The PDK used here is ASAP7 with modified .lib files: the timing, capacitance and power values were changed, while the .lef, .gds and wire RC files are unchanged. All results below are for the modified .lib, and differ from what the original PDK gives.

--- src/rtl/aes_word_loader.sv ---
// Word-stream front end for aes_128: loads key and block, starts the core,
// streams the result back. Build option: KEY_REUSE_EN (keep key via key_hold).
// Ports: clk, rst (async, active-high); s_valid/s_ready/s_data input stream;
// key_hold; aes_start/aes_state/aes_key to core; aes_done/aes_out from core;
// m_valid/m_ready/m_data output stream; busy job-in-flight flag.
module aes_word_loader #(
  parameter int WORD_SIZE    = 32,
  parameter int BLOCK_LENGTH = 128,
  parameter int KEY_SIZE     = 128
) (
  input  logic                    clk,
  input  logic                    rst,
  input  logic                    s_valid,
  output logic                    s_ready,
  input  logic [WORD_SIZE-1:0]    s_data,
  input  logic                    key_hold,
  output logic                    aes_start,
  output logic [BLOCK_LENGTH-1:0] aes_state,
  output logic [KEY_SIZE-1:0]     aes_key,
  input  logic                    aes_done,
  input  logic [BLOCK_LENGTH-1:0] aes_out,
  output logic                    m_valid,
  input  logic                    m_ready,
  output logic [WORD_SIZE-1:0]    m_data,
  output logic                    busy
);

  localparam int NW = BLOCK_LENGTH / WORD_SIZE;
  localparam int CW = (NW > 1) ? $clog2(NW) : 1;
  localparam int BW = BLOCK_LENGTH;
  localparam int W  = WORD_SIZE;

  typedef enum logic [2:0] {
    ST_KEY,
    ST_DATA,
    ST_START,
    ST_BUSY,
    ST_OUT
  } state_t;

  state_t          state;
  state_t          state_nx;
  logic [CW-1:0]   cnt;
  logic            key_loaded;
  logic [BW-1:0]   res;
  logic            s_fire;
  logic            m_fire;
  logic            last;
  logic            reuse;

  assign s_fire = s_valid & s_ready;
  assign m_fire = m_valid & m_ready;
  assign last   = (cnt == CW'(NW - 1));

`ifdef KEY_REUSE_EN
  assign reuse = key_hold & key_loaded;
`else
  logic unused_ok;
  assign reuse     = 1'b0;
  assign unused_ok = key_hold ^ key_loaded;
`endif

  always_ff @(posedge clk or posedge rst) begin
    if (rst) state <= ST_KEY;
    else     state <= state_nx;
  end

  always_comb begin
    state_nx  = state;
    s_ready   = 1'b0;
    aes_start = 1'b0;
    m_valid   = 1'b0;
    unique case (state)
      ST_KEY: begin
        s_ready = 1'b1;
        if (s_valid && last) state_nx = ST_DATA;
      end
      ST_DATA: begin
        s_ready = 1'b1;
        if (s_valid && last) state_nx = ST_START;
      end
      ST_START: begin
        aes_start = 1'b1;
        state_nx  = ST_BUSY;
      end
      ST_BUSY: begin
        if (aes_done) state_nx = ST_OUT;
      end
      ST_OUT: begin
        m_valid = 1'b1;
        if (m_ready && last)
          state_nx = reuse ? ST_DATA : ST_KEY;
      end
      default: state_nx = ST_KEY;
    endcase
  end

  // Words arrive MSB-first, so shifting in from the bottom lands each
  // word in its slot; the result is shifted out from the top likewise.
  always_ff @(posedge clk or posedge rst) begin
    if (rst) begin
      cnt        <= '0;
      key_loaded <= 1'b0;
      aes_key    <= '0;
      aes_state  <= '0;
      res        <= '0;
      m_data     <= '0;
      busy       <= 1'b0;
    end else begin
      if (s_fire || m_fire) cnt <= cnt + CW'(1);
      if (s_fire) busy <= 1'b1;
      if (s_fire && state == ST_KEY) begin
        aes_key <= {aes_key[KEY_SIZE-W-1:0], s_data};
        if (last) key_loaded <= 1'b1;
      end
      if (s_fire && state == ST_DATA)
        aes_state <= {aes_state[BW-W-1:0], s_data};
      if (state == ST_BUSY && aes_done) begin
        res    <= aes_out;
        m_data <= aes_out[BW-1 -: W];
      end
      if (m_fire) begin
        res    <= {res[BW-W-1:0], {W{1'b0}}};
        m_data <= res[BW-W-1 -: W];
        if (last) busy <= 1'b0;
      end
    end
  end

endmodule

--- config.mk ---
export PLATFORM = asap7
export DESIGN_NAME = aes_word_loader
export DESIGN_NICKNAME = d
export VERILOG_FILES = /design/src/rtl/aes_word_loader.sv
export SDC_FILE = /design/constraint.sdc
export NUM_CORES = 1
export LEC_CHECK = 0
export ABC_AREA = 1
export BUFFER_PORTS_ARGS = -buffer_cell BUFx2_ASAP7_75t_R
export CAP_MARGIN = 40
export CORE_UTILIZATION = 55
export CORNER = TC
export CTS_CLUSTER_DIAMETER = 40
export DETAILED_ROUTE_END_ITERATION = 7
export PLACE_DENSITY = 0.81
export RECOVER_POWER = 50
export SYNTH_ARGS = -nofsm -noshare
export SYNTH_HDL_FRONTEND = slang
export SYNTH_SLANG_ARGS = --single-unit
export TC_NLDM_LIB_FILES = /design/modified/asap7sc7p5t_AO_RVT_TT_nldm_211120.lib /design/modified/asap7sc7p5t_INVBUF_RVT_TT_nldm_220122.lib /design/modified/asap7sc7p5t_OA_RVT_TT_nldm_211120.lib /design/modified/asap7sc7p5t_SIMPLE_RVT_TT_nldm_211120.lib /design/modified/asap7sc7p5t_SEQ_RVT_TT_nldm_220123.lib
--- constraint.sdc ---
# times in ps, capacitances in fF
create_clock -name clk -period 2540 [get_ports clk]
set_clock_uncertainty 5 [all_clocks]
set_input_delay 0 -clock clk [delete_from_list [all_inputs] [get_ports clk]]
set_output_delay 0 -clock clk [all_outputs]
set_load 10 [all_outputs]
--- asap7_excerpts/config.mk ---
# From asap7/config.mk (excerpt)
# The design's config.mk overrides what is set with ?=.
export DONT_USE_CELLS          = *x1p*_ASAP7* *xp*_ASAP7*
export DONT_USE_CELLS          += SDF* ICG*
export IO_PLACER_H             ?= M4
export IO_PLACER_V             ?= M5
export PLACE_DENSITY ?= 0.60
export MIN_ROUTING_LAYER       ?= M2
export MIN_CLK_ROUTING_LAYER   ?= M4
export MAX_ROUTING_LAYER       ?= M7
--- asap7_excerpts/tech.lef ---
# From asap7/lef/asap7_tech_1x_201209.lef (excerpt)
LAYER M2
  TYPE ROUTING ;
  DIRECTION HORIZONTAL ;
  WIDTH 0.018 ;
  PITCH 0.045 0.036 ;
END M2
LAYER M3
  TYPE ROUTING ;
  DIRECTION VERTICAL ;
  PITCH 0.036 ;
  WIDTH 0.018 ;
END M3
LAYER M4
  TYPE ROUTING ;
  DIRECTION HORIZONTAL ;
  PITCH 0.048 ;
  WIDTH 0.024 ;
END M4
LAYER M5
  TYPE ROUTING ;
  DIRECTION VERTICAL ;
  PITCH 0.048 ;
  WIDTH 0.024 ;
END M5
LAYER M6
  TYPE ROUTING ;
  DIRECTION HORIZONTAL ;
  PITCH 0.064 ;
  WIDTH 0.032 ;
END M6
LAYER M7
  TYPE ROUTING ;
  DIRECTION VERTICAL ;
  PITCH 0.064 ;
  WIDTH 0.032 ;
  TYPE ROUTING ;
  DIRECTION VERTICAL ;
END M7
# From asap7/lef/asap7sc7p5t_28_R_1x_220121a.lef (excerpt)
SITE asap7sc7p5t
  CLASS CORE ;
  SIZE 0.054 BY 0.270 ;
END asap7sc7p5t
--- asap7_excerpts/setRC.tcl ---
# From asap7/setRC.tcl (excerpt)
# Resistance in kohm and capacitance in fF, per um of wire. Final timing uses extracted values instead.
set_layer_rc -layer M2 -resistance 4.62311E-02 -capacitance 1.84542E-01
set_layer_rc -layer M3 -resistance 3.63251E-02 -capacitance 1.53955E-01
set_layer_rc -layer M4 -resistance 2.03083E-02 -capacitance 1.89434E-01
set_layer_rc -layer M5 -resistance 1.93005E-02 -capacitance 1.71593E-01
set_layer_rc -layer M6 -resistance 1.18619E-02 -capacitance 1.76146E-01
set_layer_rc -layer M7 -resistance 1.25311E-02 -capacitance 1.47030E-01
set_wire_rc -signal -resistance 3.23151E-02 -capacitance 1.73323E-01
set_wire_rc -clock -resistance 5.13971E-02 -capacitance 1.44549E-01
--- asap7_excerpts/modified/cells.lib ---
/* Modified .lib (not the original ASAP7 values) */
/* Excerpt of the modified library that the flow read. Cells: for some kinds of gate, the type with
   the most total area after synthesis (run 1). Some cells of the worst setup path after layout (run
   1) are included. Delay tables are given for some arcs of that path, cut to the rows and columns
   near its slews and loads. Further tables are examples, with their first few index points only.
   All files have the units and conditions of the first. Everything else is left out. */
/* /design/modified/asap7sc7p5t_AO_RVT_TT_nldm_211120.lib (modified) */
library (asap7sc7p5t_AO_RVT_TT_nldm_211120) {
  delay_model : table_lookup;
  capacitive_load_unit (1,ff);
  leakage_power_unit : "1pW";
  time_unit : "1ps";
  voltage_unit : "1V";
  input_threshold_pct_fall : 50;
  input_threshold_pct_rise : 50;
  nom_voltage : 0.7;
  output_threshold_pct_fall : 50;
  output_threshold_pct_rise : 50;
  slew_lower_threshold_pct_fall : 10;
  slew_lower_threshold_pct_rise : 10;
  slew_upper_threshold_pct_fall : 90;
  slew_upper_threshold_pct_rise : 90;
  lu_table_template (delay_template_7x7_x1) {
    variable_1 : input_net_transition;
    variable_2 : total_output_net_capacitance;
  }
  power_lut_template (power_template_7x7_x1) {
    variable_1 : input_transition_time;
    variable_2 : total_output_net_capacitance;
  }
  cell (AO21x1_ASAP7_75t_R) {
    area : 0.08748;
    leakage_power () {
      value : 222.039;
    }
    pin (Y) {
      direction : output;
      function : "(A1 * A2) + (B)";
      internal_power () {
        related_pin : "B";
        when : "(!A1 * !A2)";
        rise_power (power_template_7x7_x1) {
          index_1 ("5, 10");
          index_2 ("0.72, 1.44");
          values ( \
            "0.157672, 0.163997", \
            "0.151183, 0.15715" \
          );
        }
      }
    }
    pin (A1) {
      direction : input;
      capacitance : 0.622748;
      rise_capacitance : 0.622748;
      fall_capacitance : 0.613176;
    }
    pin (A2) {
      direction : input;
      capacitance : 0.638422;
      rise_capacitance : 0.638422;
      fall_capacitance : 0.637963;
    }
    pin (B) {
      direction : input;
      capacitance : 0.639225;
      rise_capacitance : 0.632251;
      fall_capacitance : 0.639225;
    }
  }
  cell (AOI21x1_ASAP7_75t_R) {
    area : 0.11664;
    pin (Y) {
      direction : output;
      function : "(!A1 * !B) + (!A2 * !B)";
      timing () {
        related_pin : "A2";
        timing_sense : negative_unate;
        timing_type : combinational;
        cell_rise (delay_template_7x7_x1) {
          index_1 ("160, 320");
          index_2 ("0.72, 1.44, 2.88");
          values ( \
            "34.3399, 41.351, 53.6129", \
            "46.2563, 55.6723, 71.2175" \
          );
        }
      }
    }
    pin (A1) {
      direction : input;
      capacitance : 1.24602;
      rise_capacitance : 1.23069;
      fall_capacitance : 1.24602;
    }
    pin (A2) {
      direction : input;
      capacitance : 1.07888;
      rise_capacitance : 1.07888;
      fall_capacitance : 1.07796;
    }
    pin (B) {
      direction : input;
      capacitance : 1.27049;
      rise_capacitance : 1.27049;
      fall_capacitance : 1.26829;
    }
  }
}
/* /design/modified/asap7sc7p5t_INVBUF_RVT_TT_nldm_220122.lib (modified) */
library (asap7sc7p5t_INVBUF_RVT_TT_nldm_211120) {
  lu_table_template (delay_template_7x7_x1) {
    variable_1 : input_net_transition;
    variable_2 : total_output_net_capacitance;
  }
  cell (BUFx2_ASAP7_75t_R) {
    area : 0.0729;
    leakage_power () {
      value : 152.797;
    }
    pin (Y) {
      direction : output;
      function : "A";
    }
    pin (A) {
      direction : input;
      capacitance : 0.753333;
      rise_capacitance : 0.753333;
      fall_capacitance : 0.753264;
    }
  }
  cell (BUFx3_ASAP7_75t_R) {
    area : 0.08748;
    pin (Y) {
      direction : output;
      function : "A";
      timing () {
        related_pin : "A";
        timing_sense : positive_unate;
        timing_type : combinational;
        cell_fall (delay_template_7x7_x1) {
          index_1 ("160, 320");
          index_2 ("23.04, 46.08, 92.16");
          values ( \
            "129.757, 172.589, 258.118", \
            "160.2, 202.763, 287.677" \
          );
        }
      }
    }
    pin (A) {
      direction : input;
      capacitance : 0.887722;
      rise_capacitance : 0.887722;
      fall_capacitance : 0.887688;
    }
  }
  cell (INVx1_ASAP7_75t_R) {
    area : 0.04374;
    leakage_power () {
      value : 55.2515;
    }
    pin (Y) {
      direction : output;
      function : "!A";
    }
    pin (A) {
      direction : input;
      capacitance : 0.725316;
      rise_capacitance : 0.725316;
      fall_capacitance : 0.724987;
    }
  }
  cell (INVx4_ASAP7_75t_R) {
    area : 0.08748;
    pin (Y) {
      direction : output;
      function : "!A";
      timing () {
        related_pin : "A";
        timing_sense : negative_unate;
        timing_type : combinational;
        cell_fall (delay_template_7x7_x1) {
          index_1 ("160, 320");
          index_2 ("11.52, 23.04, 46.08, 92.16");
          values ( \
            "78.4913, 113.249, 165.817, 242.379", \
            "103.908, 152.371, 223.781, 328.3" \
          );
        }
      }
    }
    pin (A) {
      direction : input;
      capacitance : 2.73365;
      rise_capacitance : 2.73324;
      fall_capacitance : 2.73365;
    }
  }
}
/* /design/modified/asap7sc7p5t_OA_RVT_TT_nldm_211120.lib (modified) */
library (asap7sc7p5t_OA_RVT_TT_nldm_211120) {
  lu_table_template (delay_template_7x7_x1) {
    variable_1 : input_net_transition;
    variable_2 : total_output_net_capacitance;
  }
  cell (OAI21x1_ASAP7_75t_R) {
    area : 0.11664;
    leakage_power () {
      value : 256.356;
    }
    pin (Y) {
      direction : output;
      function : "(!A1 * !A2) + (!B)";
      timing () {
        related_pin : "A2";
        timing_sense : negative_unate;
        timing_type : combinational;
        cell_fall (delay_template_7x7_x1) {
          index_1 ("20, 40");
          index_2 ("0.72, 1.44, 2.88");
          values ( \
            "11.2303, 13.6331, 18.0309", \
            "14.2027, 17.1053, 22.1953" \
          );
        }
      }
    }
    pin (A1) {
      direction : input;
      capacitance : 1.53511;
      rise_capacitance : 1.53511;
      fall_capacitance : 1.51393;
    }
    pin (A2) {
      direction : input;
      capacitance : 1.31445;
      rise_capacitance : 1.31445;
      fall_capacitance : 1.31434;
    }
    pin (B) {
      direction : input;
      capacitance : 1.72595;
      rise_capacitance : 1.723;
      fall_capacitance : 1.72595;
    }
  }
}
/* /design/modified/asap7sc7p5t_SIMPLE_RVT_TT_nldm_211120.lib (modified) */
library (asap7sc7p5t_SIMPLE_RVT_TT_nldm_211120) {
  lu_table_template (delay_template_7x7_x1) {
    variable_1 : input_net_transition;
    variable_2 : total_output_net_capacitance;
  }
  power_lut_template (power_template_7x7_x1) {
    variable_1 : input_transition_time;
    variable_2 : total_output_net_capacitance;
  }
  cell (AND2x2_ASAP7_75t_R) {
    area : 0.08748;
    leakage_power () {
      value : 163.267;
    }
    pin (Y) {
      direction : output;
      function : "(A * B)";
      timing () {
        related_pin : "A";
        timing_sense : positive_unate;
        timing_type : combinational;
        cell_rise (delay_template_7x7_x1) {
          index_1 ("5, 10, 20");
          index_2 ("1.44, 2.88");
          values ( \
            "27.8627, 33.0005", \
            "29.5995, 34.7218", \
            "32.9096, 38.0232" \
          );
        }
      }
    }
    pin (A) {
      direction : input;
      capacitance : 0.676656;
      rise_capacitance : 0.676656;
      fall_capacitance : 0.658144;
    }
    pin (B) {
      direction : input;
      capacitance : 0.736851;
      rise_capacitance : 0.736435;
      fall_capacitance : 0.736851;
    }
  }
  cell (NAND2x1_ASAP7_75t_R) {
    area : 0.08748;
    pin (Y) {
      direction : output;
      function : "(!A) + (!B)";
      timing () {
        related_pin : "A";
        timing_sense : negative_unate;
        timing_type : combinational;
        cell_rise (delay_template_7x7_x1) {
          index_1 ("40, 80");
          index_2 ("0.72, 1.44, 2.88");
          values ( \
            "30.9307, 36.7144, 46.6105", \
            "42.3272, 50.5289, 63.7305" \
          );
        }
      }
    }
    pin (A) {
      direction : input;
      capacitance : 0.940674;
      rise_capacitance : 0.940674;
      fall_capacitance : 0.906272;
    }
    pin (B) {
      direction : input;
      capacitance : 0.940814;
      rise_capacitance : 0.939401;
      fall_capacitance : 0.940814;
    }
  }
  cell (NAND3x1_ASAP7_75t_R) {
    area : 0.16038;
    leakage_power () {
      value : 201.216;
    }
    pin (Y) {
      direction : output;
      function : "(!A) + (!B) + (!C)";
    }
    pin (A) {
      direction : input;
      capacitance : 1.2289;
      rise_capacitance : 1.22787;
      fall_capacitance : 1.2289;
    }
    pin (B) {
      direction : input;
      capacitance : 1.19731;
      rise_capacitance : 1.19731;
      fall_capacitance : 1.14681;
    }
    pin (C) {
      direction : input;
      capacitance : 1.1476;
      rise_capacitance : 1.1476;
      fall_capacitance : 1.09233;
    }
  }
  cell (NOR2x1_ASAP7_75t_R) {
    area : 0.08748;
    leakage_power () {
      value : 128.839;
    }
    pin (Y) {
      direction : output;
      function : "(!A * !B)";
      timing () {
        related_pin : "B";
        timing_sense : negative_unate;
        timing_type : combinational;
        cell_fall (delay_template_7x7_x1) {
          index_1 ("20, 40, 80");
          index_2 ("1.44, 2.88, 5.76");
          values ( \
            "16.0208, 21.4564, 31.6429", \
            "21.1404, 28.3006, 39.3053", \
            "28.0373, 37.9128, 52.5988" \
          );
        }
      }
      internal_power () {
        related_pin : "B";
        rise_power (power_template_7x7_x1) {
          index_1 ("5, 10, 20");
          index_2 ("0.72, 1.44, 2.88");
          values ( \
            "0.326156, 0.332548, 0.337141", \
            "0.315815, 0.325651, 0.328379", \
            "0.308716, 0.313956, 0.319779" \
          );
        }
      }
    }
    pin (A) {
      direction : input;
      capacitance : 1.19162;
      rise_capacitance : 1.14685;
      fall_capacitance : 1.19162;
    }
    pin (B) {
      direction : input;
      capacitance : 1.21044;
      rise_capacitance : 1.21044;
      fall_capacitance : 1.2075;
    }
  }
  cell (OR2x2_ASAP7_75t_R) {
    area : 0.08748;
    leakage_power () {
      value : 220.773;
    }
    pin (Y) {
      direction : output;
      function : "(A) + (B)";
      timing () {
        related_pin : "A";
        timing_sense : positive_unate;
        timing_type : combinational;
        cell_rise (delay_template_7x7_x1) {
          index_1 ("5, 10, 20");
          index_2 ("1.44, 2.88");
          values ( \
            "23.3626, 27.6226", \
            "25.5903, 29.8704", \
            "29.8422, 34.0671" \
          );
        }
      }
    }
    pin (A) {
      direction : input;
      capacitance : 0.719538;
      rise_capacitance : 0.70355;
      fall_capacitance : 0.719538;
    }
    pin (B) {
      direction : input;
      capacitance : 0.739485;
      rise_capacitance : 0.739485;
      fall_capacitance : 0.737774;
    }
  }
  cell (TIEHIx1_ASAP7_75t_R) {
    area : 0.04374;
    leakage_power () {
      value : 1.50815;
    }
    pin (H) {
      direction : output;
      function : "1";
    }
  }
  cell (XNOR2x2_ASAP7_75t_R) {
    area : 0.16038;
    leakage_power () {
      value : 345.344;
    }
    pin (Y) {
      direction : output;
      function : "(A * B) + (!A * !B)";
      timing () {
        related_pin : "A";
        timing_sense : positive_unate;
        timing_type : combinational;
        when : "B";
        cell_rise (delay_template_7x7_x1) {
          index_1 ("5, 10, 20");
          index_2 ("1.44, 2.88, 5.76");
          values ( \
            "33.963, 39.6948, 49.538", \
            "35.7537, 41.4848, 51.3299", \
            "39.2405, 44.9525, 54.761" \
          );
        }
      }
    }
    pin (A) {
      direction : input;
      capacitance : 1.41035;
      rise_capacitance : 1.40417;
      fall_capacitance : 1.41035;
    }
    pin (B) {
      direction : input;
      capacitance : 1.3635;
      rise_capacitance : 1.3635;
      fall_capacitance : 1.21187;
    }
  }
}
/* /design/modified/asap7sc7p5t_SEQ_RVT_TT_nldm_220123.lib (modified) */
library (asap7sc7p5t_SEQ_RVT_TT_nldm_220123) {
  lu_table_template (delay_template_7x7) {
    variable_1 : input_net_transition;
    variable_2 : total_output_net_capacitance;
  }
  power_lut_template (passive_power_template_7x1) {
    variable_1 : input_transition_time;
  }
  cell (DFFASRHQNx1_ASAP7_75t_R) {
    area : 0.37908;
    leakage_power () {
      value : 308.754;
    }
    pin (QN) {
      direction : output;
      function : "IQN";
      timing () {
        related_pin : "CLK";
        timing_sense : non_unate;
        timing_type : rising_edge;
        cell_fall (delay_template_7x7) {
          index_1 ("10, 20, 40");
          index_2 ("2.88, 5.76, 11.52");
          values ( \
            "82.045, 98.0257, 123.753", \
            "86.0444, 102.028, 127.757", \
            "92.7889, 108.777, 134.525" \
          );
        }
      }
    }
    pin (CLK) {
      direction : input;
      capacitance : 0.453641;
      rise_capacitance : 0.453641;
      fall_capacitance : 0.451874;
      internal_power () {
        when : "(!D * !RESETN * !SETN * !QN)";
        rise_power (passive_power_template_7x1) {
          index_1 ("5, 10, 20");
          values ( \
            "0.365809, 0.361828, 0.355142" \
          );
        }
      }
    }
    pin (D) {
      direction : input;
      capacitance : 0.550445;
      rise_capacitance : 0.550445;
      fall_capacitance : 0.54758;
    }
    pin (RESETN) {
      direction : input;
      capacitance : 0.724994;
      rise_capacitance : 0.724994;
      fall_capacitance : 0.722578;
    }
    pin (SETN) {
      direction : input;
      capacitance : 1.05786;
      rise_capacitance : 1.0557;
      fall_capacitance : 1.05786;
    }
    ff (IQN,IQNN) {
      clear : "!SETN";
      clocked_on : "CLK";
      next_state : "!D";
      preset : "!RESETN";
    }
  }
}
(results with the modified .lib)
# ---- After elaboration in Yosys (flattened, before gate mapping)
# Cells that the tools add are included.
dict set report word_totals {
  out_inout_bits 292
  wordCells 44
  reg_bits 390
  in_bits 166
}
dict set report op_classes {
  bitwise 2
  eq_ne 9
  mux 15
  reduce_logical 10
  addsub 1
}
# operator count
set op_table {}
lappend op_table {{two-way mux 96 bit} 2}
lappend op_table {{two-way mux 32 bit} 2}
lappend op_table {{case mux 3 bit (5 select lines)} 1}
lappend op_table {{two-way mux 3 bit} 4}
lappend op_table {{!= test 2 bit (second input constant)} 4}
lappend op_table {{equality test 3 x 2 -> 1 bit (second input constant)} 2}
lappend op_table {{two-way mux 1 bit} 6}
lappend op_table {{logical AND 1 bit} 5}
lappend op_table {{AND reduction 4 bit} 1}
lappend op_table {{equality test 3 x 1 -> 1 bit (second input constant)} 1}
lappend op_table {{equality test 3 bit (second input constant)} 1}
lappend op_table {{zero test 3 bit} 1}
lappend op_table {{adder 2 x 1 -> 2 bit (second input constant)} 1}
lappend op_table {{bitwise AND 1 bit} 2}
lappend op_table {{equality test 2 bit (second input constant)} 1}
lappend op_table {{nonzero test 2 bit} 1}
lappend op_table {{OR reduction 2 bit} 1}
lappend op_table {{logical OR 1 bit} 1}

# ---- Longest topological paths before layout
# Gate-level depths: netlist (run 1).
dict set report logic_depth {
  ltp_word 7
  depth_mapped 8
}

# ---- Worst setup path before layout (run 1)
# Ideal clock, no wire load.
dict set report synth_path {
  path_type {reg2reg}
  from {register state[0]}
  to {register res[45]}
  setup_slack_ps 2014.8
  arrival_ps 487.3
  n_path_buf 2
  stages_incl_launch_ff 8
  required_time_ps 2502.1
  path_cell_list {DFFASRHQNx1 > NAND2x1 > NOR2x1 > NAND2x2 > BUFx2 > BUFx2 > NAND3x1 > OAI21x1}
}
dict set report synth_via {
  elab_chain_len 4
  elab_cells_between_ends 7
}
# element line_no
set synth_rtl {}
lappend synth_rtl {{start, declared} 41} ;# state_t state;
lappend synth_rtl {{start signal, assigned} 65} ;# else state <= state_nx;
lappend synth_rtl {{equality test 3 bit} 73} ;# unique case (state)
lappend synth_rtl {{two-way mux 1 bit} 73}
lappend synth_rtl {{bitwise AND 1 bit} 52} ;# assign m_fire = m_valid & m_ready;
lappend synth_rtl {{two-way mux 96 bit or nonzero test 2 bit (tied branches)} n/a}
lappend synth_rtl {{end signal, assigned} 119} ;# res <= aes_out;
lappend synth_rtl {{end signal, assigned} 123} ;# res <= {res[BW-W-1:0], {W{1'b0}}};
lappend synth_rtl {{end, declared} 45} ;# logic [BW-1:0] res;
# Several ways; a longest one is shown, not always the timed one.
# A chain may end at the register's enable or synchronous reset.

# ---- Worst setup path in the final report (run 1)
dict set report layout_path {
  from {register state[0]}
  to {register res[55]}
}
# The elaborated chain is that of the path after synthesis.

# ---- Cells and area after synthesis (run 1), for the excerpt's cell types
# cell count total_area_um2
set synth_cells_by_type {}
lappend synth_cells_by_type {DFFASRHQNx1 390 147.841}
lappend synth_cells_by_type {NOR2x1 378 33.067}
lappend synth_cells_by_type {AO21x1 260 22.745}
lappend synth_cells_by_type {INVx1 519 22.701}
lappend synth_cells_by_type {AOI21x1 114 13.297}
lappend synth_cells_by_type {OAI21x1 102 11.897}
lappend synth_cells_by_type {NAND3x1 58 9.302}
lappend synth_cells_by_type {BUFx2 104 7.582}
lappend synth_cells_by_type {NAND2x1 9 0.787}
lappend synth_cells_by_type {BUFx3 4 0.350}
lappend synth_cells_by_type {XNOR2x2 1 0.160}
lappend synth_cells_by_type {AND2x2 1 0.087}
lappend synth_cells_by_type {OR2x2 1 0.087}
lappend synth_cells_by_type {TIEHIx1 1 0.044}
lappend synth_cells_by_type {{other types (8)} 43 6.051}
lappend synth_cells_by_type {total 1985 275.999}

# ---- Cell delays on the worst setup path of the routed design (run 1)
# Extracted parasitics: loads include the wires, and delays are computed at the effective capacitance, not at the whole load.
dict set report layout_launch {
  path_type {reg2reg}
  launch_clock_arrival_ps 172.6
}
# cell arc edges wire_delay_in_ps input_transition_ps fanout load_cap_fF arc_delay_ps
set layout_path_arcs {}
lappend layout_path_arcs {DFFASRHQNx1 CLK->QN rise->fall 0.0 34.7 6 6.81 111.4}
lappend layout_path_arcs {NAND2x1 A->Y fall->rise 0.3 77.5 1 1.32 48.4}
lappend layout_path_arcs {NOR2x1 B->Y rise->fall 0.1 48.9 2 4.11 35.3}
lappend layout_path_arcs {NAND2x2 B->Y fall->rise 0.4 50.4 19 26.47 107.6}
lappend layout_path_arcs {BUFx3 A->Y rise->rise 4.8 223.9 28 41.13 165.7}
lappend layout_path_arcs {INVx4 A->Y rise->fall 5.9 234.5 29 39.30 168.1}
lappend layout_path_arcs {BUFx3 A->Y fall->fall 10.3 241.1 28 35.75 161.7}
lappend layout_path_arcs {AOI21x1 A2->Y fall->rise 13.3 168.6 1 0.95 37.3}
lappend layout_path_arcs {BUFx2 A->Y rise->rise 0.1 43.5 1 1.75 49.5}
lappend layout_path_arcs {OAI21x1 A2->Y rise->fall 0.2 22.3 1 1.12 12.9}
lappend layout_path_arcs {BUFx2 A->Y fall->fall 0.1 39.8 1 0.64 48.7}
dict set report layout_capture {
  arrival_ps 1154.7
  required_time_ps 2698.9
  setup_slack_ps 1544.2
}

(results with the modified .lib)
==> results of run 1 <==
## per-stage QoR
step	power [W]	cells	setup WS, ps	instance area (um2)	util, %
final	0.001213	3724	1544	389.4	78.68
after global routing	0.001234	3724	1536	389.4	78.68
after CTS	0.001180	3524	1581	375.3	75.83
after detailed placement	0.001034	2908	1672	325.9	65.84
after global placement	0.001029	2908	1680	325.9	65.84
after floorplan	0.0009328	2374	620.3	293.0	-
## tightest hold or removal path, delay by kind of cell
family          cells  cell delay, ps
buf+inv             5             160
compound gates      1              23
simple gates        1              17
## final timing paths
check / from / to / slack (ps)
min: s_data[14] / aes_key[14] / 2
max reg2reg: state[0] / res[55] / 1544
min reg2reg: res[69] / res[69] / 63
max in group asynchronous: rst / aes_state[39] / 1926
min in group asynchronous: rst / m_data[1] / 90
max: state[0] / res[55] / 1544
## cell usage in the layout (no fill, tap or decap), drive strengths merged, types with 32 or more instances in the layout
master / count
NAND3: 58
INV: 524
TIEHI: 390
OAI22: 32
AO21: 260
OAI21: 102
BUF: 1294
DFFASRHQN: 390
AOI21: 114
NOR2: 378
## cell families after synthesis
kind of cell / Yosys count
compound gates: 510
xor+xnor: 2
buf+inv: 632
flops: 390
other cells: 1
simple gates: 450
## power groups by stage
stage	registers, W	logic, W	clock network [W]
final	0.000440	0.000655	0.000118
after global routing	0.000443	0.000669	0.000122
after CTS	0.000435	0.000628	0.000117
after detailed placement	0.000444	0.000590	0
after global placement	0.000442	0.000586	0
after floorplan	0.000443	0.000489	0
## repair_timing
action	CTS	global route
hold buffers	588	200
setup endpoints to repair	0	0
hold endpoints to repair	236	103
## sequential cells by signal, summed over array words and instances (netlist names)
signal     flops
aes_key      128
res           96
busy           1
cnt            2
m_data        32
state          3
aes_state    128
## area by class of cell
class	instances	area share [%]
clock buffer	24	1.595
clock inverter	4	0.06364
inverter	520	5.870
multi-input combinational	962	24.90
sequential	390	37.96
tap	164	1.228
tie	390	4.380
timing repair buffer	1270	24.01
## routing by layer
metal	vias up	track usage, %	part of all wire, %
M1	8673	-	-
M2	13140	29.53	24
M3	2806	35.72	53
M4	525	7.893	16
M5	6	4.640	5.8
M6	4	0	0.011
M7	-	0	0.12
==> summary.md, run 1 <==
## Clock network
• **Post-CTS Repair Setup Buffers** 0
• **root buf cell** BUFx8_ASAP7_75t_R
• **maximum clock path buffer count** 3
• **clock transition time at the flip-flop clock pins of the worst setup and hold paths** 35 ps
• **Inserted Clock Buffers** 17
• **CTS Sinks** 390
• **Clock Latency Late Sink** 176 ps
• **H-tree depth reported by CTS** 1
• **clock tree from TritonCTS** done

## Critical path
• **Worst path depth** 10
• **kind of capture point of the worst setup path** register
• **count of buffer and inverter cells on the critical path** 5
• **depth of the worst register-to-register path** 10
• **worst endpoint required time** 2699 ps
• **data arrival time at the worst-slack endpoint** 1155 ps
• **cells traversed along the worst timing path** NAND2x1, NOR2x1, NAND2x2, BUFx3, INVx4, BUFx3, AOI21x1, BUFx2, OAI21x1, BUFx2
• **Worst Path Class, Setup** register to register
• **maximum fanout count along the critical path** 29
• **category of cells accounting for the largest share of critical-path delay** buffers and inverters
• **largest stage delay on the critical path** 168 ps
• **kind of start point of the critical path** register
• **slowest cell on the critical path** INVx4_ASAP7_75t_R

## Synthesis
• **most frequent cells after synthesis** 519 x INVx1_ASAP7_75t_R, 390 x DFFASRHQNx1_ASAP7_75t_R, 378 x NOR2x1_ASAP7_75t_R, 260 x AO21x1_ASAP7_75t_R, 114 x AOI21x1_ASAP7_75t_R
• **post-synth cell types** 22
• **synthesized instance count** 1,985
• **most used flip-flop cell after synthesis** DFFASRHQNx1_ASAP7_75t_R
• **Synth async-reset ratio** 100.0%
• **simple-gate portion of the synthesized area** 15.86%
• **flip-flop and latch count after synthesis** 390
• **Syn Area/Cell** 0.1390 um2
• **Synth area leaders** DFFASRHQNx1_ASAP7_75t_R 54%, NOR2x1_ASAP7_75t_R 12%, AO21x1_ASAP7_75t_R 8.2%, INVx1_ASAP7_75t_R 8.2%, AOI21x1_ASAP7_75t_R 4.8%
• **share of the synthesized netlist area taken by xor and xnor gates** 0.1162%
• **YS warnings** 1
• **share of the synthesized area in the top cell type** 53.57%
• **cell with the most instances after synthesis** INVx1_ASAP7_75t_R
• **arithmetic-cell share of the synthesized area counting full adders, half adders and majority gates** 0%
• **share of the yosys chip area belonging to registers** 53.57%
• **post-synthesis cell type with the largest combined area** DFFASRHQNx1_ASAP7_75t_R
• **Compound-Gate Fraction of Synth Area** 19.15%
• **dominant combinational cell family by area after synthesis** compound AO/OA/AOI/OAI gates
• **Syn Std Cell Area** 276.0 um2

## Place
• **DPL Wire Length** 4.711 mm
• **count of buffers from port buffering** 456
• **Routability Congestion** 0.6223

## STA
• **Max Transition Viols Final** 319
• **final-layout setup total negative slack** 0 ps
• **unrepaired setup endpoints after global routing** false
• **Achievable Freq** 1004 MHz
• **smallest hold slack** 1.614 ps
• **minimum clock period after layout** 995.8 ps
• **Finish-stage setup viols** 0
• **worst slew pin tran** 589.0 ps
• **worst slew margin relative to its limit** -84.07%
• **Final Hold Viols** 0
• **final cycle utilization of the critical path** 39.21%

## Global routing
• **global-route wire length before repair** 11.99 mm
• **via count of the first global-routing pass** 22.10k
• **GRT Resource Usage Total** 15.91%
• **maximum number of pins on one net before global-route repair** 79
• **overflow left after global routing** 0

## Drt
• **overall via count from detail_route** 25.16k
• **post-DR wirelength/cell** 2.398 um
• **final antenna-violating net count** 0
• **routed wire length on M3** 4.768 mm
• **total length of routed M4 wires** 1.469 mm
• **wire length after detailed routing** 8.932 mm
• **length of routed wiring on M2** 2.164 mm
• **drt pass-1 iters** 6
• **residual DRC count** 0
• **vias per std cell** 6.755
• **initial detailed-routing violation count** 591

## Floorplanning
• **Die ar.** 595.4 um2
• **chip width** 24.40 um
• **I/O pin count** 458
• **Chip Height** 24.40 um
• **Core Footprint** 495.0 um2
• **Placement Rows** 82
• **starting density of the core** 55.76%

## Cells and area
• **number of antenna diodes** 0
• **fin nets** 3,717
• **multi-input logic area** 96.96 um2
• **final-layout fill cell count** 1,837
• **Area Growth Syn to Fin** 41.10%
• **area taken by flip-flops and latches** 147.8 um2
• **ratio of cells with drive above 1 in the final layout** 36.71%

## Pwr
• **share of total power in sequential cells** 36.3%
• **fraction of power spent switching nets** 46.49%
• **static leakage** 336.6 nW
• **internal power of the cells** 0.0006487 W
• **clock network power share** 9.7%
• **Power Dens Cells** 3115 nW/um2
• **relative contribution of combinational cells to total power** 54.0%
• **NetSw** 0.0005640 W
• **highest ir drop seen on vdd** 1789 uV

## Status
• **violated checks** max-slew violations
• **run status** complete, but fails checks

## Job
• **max-capacitance violation count** 0

## Min path
• **hold crit path type** primary input to register
• **number of cells on the worst hold path** 7

No activity file was read; power rests on OpenSTA's default activity.
==> run 2: changes to the inputs <==
--- a/config.mk
+++ b/config.mk
@@ -5,14 +5,14 @@
 export SDC_FILE = /design/constraint.sdc
 export NUM_CORES = 1
 export LEC_CHECK = 0
-export ABC_AREA = 1
+export ABC_AREA = 0
 export BUFFER_PORTS_ARGS = -buffer_cell BUFx2_ASAP7_75t_R
 export CAP_MARGIN = 40
-export CORE_UTILIZATION = 55
+export CORE_UTILIZATION = 50
 export CORNER = TC
 export CTS_CLUSTER_DIAMETER = 40
 export DETAILED_ROUTE_END_ITERATION = 7
-export PLACE_DENSITY = 0.81
+export PLACE_DENSITY = 0.79
 export RECOVER_POWER = 50
 export SYNTH_ARGS = -nofsm -noshare
 export SYNTH_HDL_FRONTEND = slang
==> constraint.sdc (replaced) <==
# times in ps, capacitances in fF
create_clock -name clk -period 801 [get_ports clk]
set_clock_uncertainty 5 [all_clocks]
set_input_delay 0 -clock clk [delete_from_list [all_inputs] [get_ports clk]]
set_output_delay 0 -clock clk [all_outputs]
set_load 10 [all_outputs]
(results with the modified .lib)
==> summary.md, run 2 <==
## Cells and area
• **number of antenna diodes** 0, unchanged
• **commonest non-fill, non-tap cell in the layout** BUFx2_ASAP7_75t_R
• **multi-input logic area** 75.63 um2, -22%
• **commonest cells after routing, fill and taps aside** 1,313 x BUFx2_ASAP7_75t_R, 392 x INVx1_ASAP7_75t_R, 390 x DFFASRHQNx1_ASAP7_75t_R, 390 x TIEHIx1_ASAP7_75t_R, 257 x OA21x2_ASAP7_75t_R
• **ratio of cells with drive above 1 in the final layout** 51.03%, +14 points
• **Area Growth Syn to Fin** 45.18%
• **Design Area, Final** 367.1 um2, -5.7%
• **final-layout fill cell count** 2,051, +12%
• **area taken by flip-flops and latches** 147.8 um2, unchanged
• **fin nets** 3,453, -7.1%
• **top flop regs** aes_key x128, aes_state x128, res x96

## Critical path
• **Worst Path Class, Setup** register to register
• **category of cells accounting for the largest share of critical-path delay** buffers and inverters
• **crit-path most repeated cell** BUFx2_ASAP7_75t_R
• **largest stage delay on the critical path** 114 ps, -54 ps
• **slowest cell on the critical path** BUFx6f_ASAP7_75t_R
• **kind of capture point of the worst setup path** register
• **worst endpoint required time** 949 ps, -1749 ps
• **cells traversed along the worst timing path** INVx1, AND4x2, BUFx3, BUFx6f, AO32x1, BUFx2, AO21x1, BUFx2
• **count of buffer and inverter cells on the critical path** 5, unchanged
• **kind of start point of the critical path** register
• **reg-to-reg critical path startpoint** state[0]
• **data arrival time at the worst-slack endpoint** 907 ps, -247 ps
• **launching element of the worst setup path** state[0]
• **maximum fanout count along the critical path** 86, +200%

## Synthesis
• **Syn Std Cell Area** 252.9 um2, -8.4%
• **YS warnings** 1, unchanged
• **share of the yosys chip area belonging to registers** 58.47%, +4.9 points
• **synthesized instance count** 1,665, -16%
• **most frequent cells after synthesis** 390 x DFFASRHQNx1_ASAP7_75t_R, 388 x INVx1_ASAP7_75t_R, 257 x OA21x2_ASAP7_75t_R, 130 x OR3x1_ASAP7_75t_R, 100 x NAND2x1_ASAP7_75t_R
• **flip-flop and latch count after synthesis** 390, unchanged
• **cell with the most instances after synthesis** DFFASRHQNx1_ASAP7_75t_R
• **Synth async-reset ratio** 100.0%, unchanged
• **Synth area leaders** DFFASRHQNx1_ASAP7_75t_R 58%, OA21x2_ASAP7_75t_R 10%, INVx1_ASAP7_75t_R 6.7%, OR3x1_ASAP7_75t_R 4.5%, AO32x1_ASAP7_75t_R 4.4%
• **share of the synthesized area in the top cell type** 58.47%, +4.9 points
• **Syn Area/Cell** 0.1519 um2, +9.2%
• **post-synth cell types** 31, +41%
• **post-synthesis cell type with the largest combined area** DFFASRHQNx1_ASAP7_75t_R
• **most used flip-flop cell after synthesis** DFFASRHQNx1_ASAP7_75t_R

## Drt
• **wire length after detailed routing** 8.327 mm, -6.8%
• **overall via count from detail_route** 23.95k, -4.8%
• **drt pass-1 iters** 7, +1
• **vias per std cell** 6.919, +2.4%
• **residual DRC count** 0, unchanged
• **initial detailed-routing violation count** 718, +21%
• **post-DR wirelength/cell** 2.405 um, +0.28%
• **final antenna-violating net count** 0, unchanged

## Clock network
• **clock transition time at the flip-flop clock pins of the worst setup and hold paths** 35 ps, about the same
• **H-tree depth reported by CTS** 1, unchanged
• **Clock Latency Late Sink** 184 ps, +7 ps
• **CTS Sinks** 390, unchanged
• **root buf cell** BUFx8_ASAP7_75t_R
• **Inserted Clock Buffers** 17, unchanged
• **maximum clock path buffer count** 3, unchanged
• **number of cells upsized or downsized after cts** 0
• **hold buffers post-CTS** 524, -11%
• **Post-CTS Repair Setup Buffers** 0, unchanged
• **clock tree from TritonCTS** done

## STA
• **Max Transition Viols Final** 385, +21%
• **final cycle utilization of the critical path** 94.74%, +56 points
• **worst slew margin relative to its limit** -133.8%, -50 points
• **Final Hold Viols** 0, unchanged
• **Finish-stage setup viols** 0, unchanged
• **unrepaired setup endpoints after global routing** false
• **Achievable Freq** 1318 MHz, +31%
• **worst slew pin tran** 748.1 ps, +159.0 ps
• **minimum clock period after layout** 758.9 ps, -236.9 ps
• **final-layout setup total negative slack** 0 ps, unchanged

## Floorplanning
• **chip width** 24.49 um, +0.36%
• **Chip Height** 24.49 um, +0.36%
• **Die ar.** 599.7 um2, +0.71%
• **starting density of the core** 50.96%, -4.8 points
• **Placement Rows** 82, unchanged
• **I/O pin count** 458, unchanged
• **Core Footprint** 496.2 um2, +0.24%

## Global routing
• **maximum number of pins on one net before global-route repair** 100, +27%
• **global-route wire length before repair** 10.67 mm, -11%
• **overflow left after global routing** 0, unchanged
• **GRT Resource Usage Total** 13.92%, -2.0 points
• **via count of the first global-routing pass** 20.02k, -9.4%

## Place
• **count of buffers from port buffering** 456, unchanged
• **Routability Congestion** 0.5898, -5.2%
• **Post-DP Area** 299.1 um2, -8.2%
• **DPL Wire Length** 4.397 mm, -6.7%

## Pwr
• **Power Dens Cells** 11,220 nW/um2, +260%
• **static leakage** 347.9 nW, +3.4%
• **highest ir drop seen on vdd** 4105 uV, +130%
• **total power of the final layout** 0.004119 W, +240%

## Status
• **run status** complete, but fails checks
• **violated checks** max-slew violations

## Job
• **max-capacitance violation count** 0, unchanged

## Min path
• **hold crit path type** primary input to register
• **start point of the worst hold path** aes_out[88]

==> run 2: changes by cell type in the layout (fill, tap and decap cells not counted), moves of 64 or more <==
cell	before	now
AO21x1_ASAP7_75t_R	260	79
AO32x1_ASAP7_75t_R	0	96
AOI21x1_ASAP7_75t_R	114	2
BUFx2_ASAP7_75t_R	1249	1313
INVx1_ASAP7_75t_R	519	392
NAND2x1_ASAP7_75t_R	9	101
NOR2x1_ASAP7_75t_R	378	2
OA21x2_ASAP7_75t_R	1	257
OAI21x1_ASAP7_75t_R	102	0
OR3x1_ASAP7_75t_R	0	130
==> run 2: layer usage <==
layer	share of wire, %	vias to the layer above	wire length [um]	GRT usage [%]
M4	15	605	1220	3.782
M1	-	8201	-	-
M6	0.024	20	2	0
M7	0.54	-	45	0.1507
M3	50	2816	4141	28.79
M2	26	12290	2203	30.64
M5	8.6	20	713	5.412
==> run 2: path summary, 6_finish.rpt <==
kind                                 end  slack, ps  depth (start not counted)
setup / recovery              m_data[14]         42                          8
min in group asynchronous  aes_state[32]        133                          6
hold / removal                   res[88]          1                          7
max in group asynchronous  aes_state[36]        396                          6
setup reg to reg              m_data[14]         42                          8
hold reg to reg            aes_state[84]         65                          2
==> run 2: worst reg2reg max path, stage delays in order, from the launching register on <==
cell	delay (ps)
DFFASRHQNx1_ASAP7_75t_R	105
INVx1_ASAP7_75t_R	74
AND4x2_ASAP7_75t_R	82
BUFx3_ASAP7_75t_R	103
BUFx6f_ASAP7_75t_R	137
AO32x1_ASAP7_75t_R	125
BUFx2_ASAP7_75t_R	40
AO21x1_ASAP7_75t_R	22
BUFx2_ASAP7_75t_R	38
==> run 2: layout make-up <==
type / count / share of cell area (%)
repair buffers: 1334 / 26.78
tie cells: 390 / 4.647
flip-flops and latches: 390 / 40.27
clock inverters: 10 / 0.2502
well taps: 164 / 1.303
clock buffers: 20 / 1.485
inverters: 390 / 4.659
multi-input cells: 764 / 20.60
==> run 2: through the flow <==
| step | cells | utilization, % | hold WS (ps) | worst slack, ps |
|---|---|---|---|---|
| 2_1_floorplan | 2054 | - | 4.589 | 167.6 |
| 3_3_place_gp | 2579 | 60.28 | 34.38 | 211.4 |
| 3_5_place_dp | 2579 | 60.28 | 34.35 | 203.0 |
| 4_1_cts | 3133 | 69.26 | -136.7 | 123.6 |
| 5_1_grt | 3462 | 73.99 | -3.154 | 41.92 |
| 6_report | 3462 | 73.99 | 1.477 | 42.09 |
==> run 2: kinds of logic (layout without fill, tap and decap cells) <==
family          Yosys count  after routing  synth area share (%)
simple gates            274            274                 9.577
compound gates          488            488                 20.23
other cells               1            390               0.01730
buf+inv                 510           1754                 11.58
xor+xnor                  2              2                0.1269
flops                   390            390                 58.47
==> run 2: power by group <==
part           internal [W]  total [W]  switching, W  leakage (nW)
logic              0.000825    0.00230       0.00148           261
clock network      0.000160   0.000359      0.000199          10.4
registers           0.00132    0.00146      0.000133          76.8
total               0.00231    0.00412       0.00181           348
==> run 3: changes to the inputs <==
--- a/config.mk
+++ b/config.mk
@@ -8,11 +8,13 @@
 export ABC_AREA = 0
 export BUFFER_PORTS_ARGS = -buffer_cell BUFx2_ASAP7_75t_R
 export CAP_MARGIN = 40
-export CORE_UTILIZATION = 50
+export CELL_PAD_IN_SITES_DETAIL_PLACEMENT = 0
+export CELL_PAD_IN_SITES_GLOBAL_PLACEMENT = 1
+export CORE_UTILIZATION = 40
 export CORNER = TC
 export CTS_CLUSTER_DIAMETER = 40
 export DETAILED_ROUTE_END_ITERATION = 7
-export PLACE_DENSITY = 0.79
+export PLACE_DENSITY_LB_ADDON = 0.1
 export RECOVER_POWER = 50
 export SYNTH_ARGS = -nofsm -noshare
 export SYNTH_HDL_FRONTEND = slang
(results with the modified .lib)
==> summary.md, run 3 (synthesis results as in run 2) <==
## Pwr
• **fraction of power spent switching nets** 42.78%, -1.1 points
• **internal power of the cells** 0.002364 W, +2.4%
• **NetSw** 0.001768 W, -2.3%
• **share of total power in sequential cells** 35.0%, -0.4 points
• **static leakage** 352.5 nW, +1.3%
• **Power Dens Cells** 11,130 nW/um2, -0.79%
• **clock network power share** 10.1%, +1.4 points
• **highest ir drop seen on vdd** 3498 uV, -15%
• **relative contribution of combinational cells to total power** 54.9%, -1.0 points

## Place
• **DPL Wire Length** 4.715 mm, +7.2%
• **Routability Congestion** 0.5689, -3.5%
• **count of buffers from port buffering** 456, unchanged
• **setup slack after placement** 188.6 ps, -14.43 ps

## Critical path
• **Worst Path Class, Setup** register to register
• **kind of start point of the critical path** register
• **data arrival time at the worst-slack endpoint** 881 ps, -26 ps
• **launching element of the worst setup path** state[0]
• **depth of the worst register-to-register path** 8, unchanged
• **maximum fanout count along the critical path** 85, -1.2%
• **kind of capture point of the worst setup path** register
• **worst endpoint required time** 953 ps, +4 ps
• **Reg2Reg Setup Slack** 72 ps, +30 ps
• **endpoint of the worst register-to-register path** m_data[21]
• **reg-to-reg critical path startpoint** state[0]

## Floorplanning
• **Core Footprint** 623.7 um2, +26%
• **Chip Height** 27.14 um, +11%
• **Die ar.** 736.7 um2, +23%
• **chip width** 27.14 um, +11%
• **Placement Rows** 92, +12%
• **starting density of the core** 40.54%, -10 points
• **I/O pin count** 458, unchanged

## Clock network
• **Inserted Clock Buffers** 18, +1
• **root buf cell** BUFx8_ASAP7_75t_R
• **Clock Latency Late Sink** 183 ps, about the same
• **CTS Sinks** 390, unchanged
• **clock tree from TritonCTS** done
• **maximum clock path buffer count** 3, unchanged
• **H-tree depth reported by CTS** 1, unchanged
• **clock transition time at the flip-flop clock pins of the worst setup and hold paths** 39 ps, +4 ps

## Global routing
• **overflow left after global routing** 0, unchanged
• **GR M4 Demand/Resource** 3.551%, -0.23 points
• **M2 global-route usage** 26.71%, -3.9 points
• **global-route wire length before repair** 10.47 mm, -1.9%
• **most utilized layer in the global route result** M2
• **fraction of M3 tracks used by global routing** 20.75%, -8.0 points
• **GRT Resource Usage Total** 11.00%, -2.9 points
• **via count of the first global-routing pass** 19.10k, -4.6%
• **maximum number of pins on one net before global-route repair** 119, +19%

## Min path
• **hold crit path type** primary input to register
• **Hold Path End** res[30]
• **start point of the worst hold path** aes_out[30]
• **number of cells on the worst hold path** 7, unchanged

## Cells and area
• **number of antenna diodes** 0, unchanged
• **top flop regs** aes_key x128, aes_state x128, res x96
• **final-layout fill cell count** 3,289, +60%
• **fin nets** 3,460, +0.20%
• **commonest cells after routing, fill and taps aside** 1,317 x BUFx2_ASAP7_75t_R, 391 x INVx1_ASAP7_75t_R, 390 x DFFASRHQNx1_ASAP7_75t_R, 390 x TIEHIx1_ASAP7_75t_R, 257 x OA21x2_ASAP7_75t_R
• **commonest non-fill, non-tap cell in the layout** BUFx2_ASAP7_75t_R
• **ratio of cells with drive above 1 in the final layout** 51.21%, +0.18 points
• **Area Growth Syn to Fin** 46.82%
• **fin util** 59.52%, -14 points

## STA
• **Finish-stage setup viols** 0, unchanged
• **minimum clock period after layout** 728.7 ps, -30.16 ps
• **smallest hold slack** 2.636 ps, +1.159 ps
• **final cycle utilization of the critical path** 90.98%, -3.8 points
• **Final Hold Viols** 0, unchanged
• **smallest setup slack after layout** 72.26 ps, +30.16 ps
• **unrepaired setup endpoints after global routing** false
• **worst slew margin relative to its limit** -172.3%, -38 points
• **Max Transition Viols Final** 326, -15%
• **Achievable Freq** 1372 MHz, +4.1%
• **worst slew pin tran** 871.2 ps, +123.2 ps
• **final-layout setup total negative slack** 0 ps, unchanged

## Drt
• **residual DRC count** 0, unchanged
• **wire length after detailed routing** 7.512 mm, -9.8%
• **initial detailed-routing violation count** 549, -24%
• **drt pass-1 iters** 4, -3
• **final antenna-violating net count** 0, unchanged
• **post-DR wirelength/cell** 2.124 um, -12%
• **vias per std cell** 6.376, -7.8%
• **overall via count from detail_route** 22.55k, -5.8%

## Status
• **violated checks** max-capacitance violations, max-slew violations
• **run status** complete, but fails checks

## Job
• **max-capacitance violation count** 1, +1

-- run 3: final cells by class --
cell class | instances | area (um2) | area share, %
Tap cell | 231 | 6.736 | 1.814
Inverter | 390 | 17.10 | 4.607
Clock inverter | 5 | 0.2916 | 0.07855
Timing Repair Buffer | 1340 | 99.01 | 26.67
Tie cell | 390 | 17.06 | 4.595
Sequential cell | 390 | 147.8 | 39.82
Clock buffer | 27 | 7.523 | 2.026
Multi-Input combinational cell | 764 | 75.68 | 20.39
-- run 3: worst max path at each step --
stage,end,slack [ps]
after CTS,res[57],119
after floorplan,aes_key[0],168
after global placement,res[82],194
after global routing,m_data[21],58
final,m_data[21],72
after detailed placement,res[49],189
-- run 3: worst max-delay path: stages, from the launching register on --
cell,delay [ps]
DFFASRHQNx1_ASAP7_75t_R,108
INVx1_ASAP7_75t_R,77
AND4x2_ASAP7_75t_R,84
BUFx3_ASAP7_75t_R,108
BUFx6f_ASAP7_75t_R,119
AO32x1_ASAP7_75t_R,67
BUFx2_ASAP7_75t_R,39
AO21x1_ASAP7_75t_R,22
BUFx2_ASAP7_75t_R,35
-- run 3: per-stage QoR --
stage	total power [W]	cells	cell area (um2)
floorplan	0.003154	2054	269.9
global placement	0.003479	2648	301.4
detailed placement	0.003487	2648	301.4
CTS	0.004071	3220	348.6
global route	0.004238	3537	371.3
finish	0.004133	3537	371.3
-- run 3: power by group through the flow --
stage | logic, W | registers, W | clock network, W
2_1_floorplan | 0.00169 | 0.00147 | 0
3_3_place_gp | 0.00201 | 0.00147 | 0
3_5_place_dp | 0.00202 | 0.00147 | 0
4_1_cts | 0.00221 | 0.00144 | 0.000423
5_1_grt | 0.00234 | 0.00146 | 0.000439
6_report | 0.00227 | 0.00144 | 0.000419
-- run 3: routing by layer --
layer / up-vias / routed length, um
M7: - / 0
M6: 0 / 1
M5: 4 / 355
M4: 343 / 844
M3: 1726 / 3566
M2: 12260 / 2744
M1: 8216 / -
-- run 3: what timing repair did --
item	4_1_cts	5_1_grt
setup buffers	0	0
resized for setup	0	0
hold buffers	540	317
hold endpoints to repair	316	316
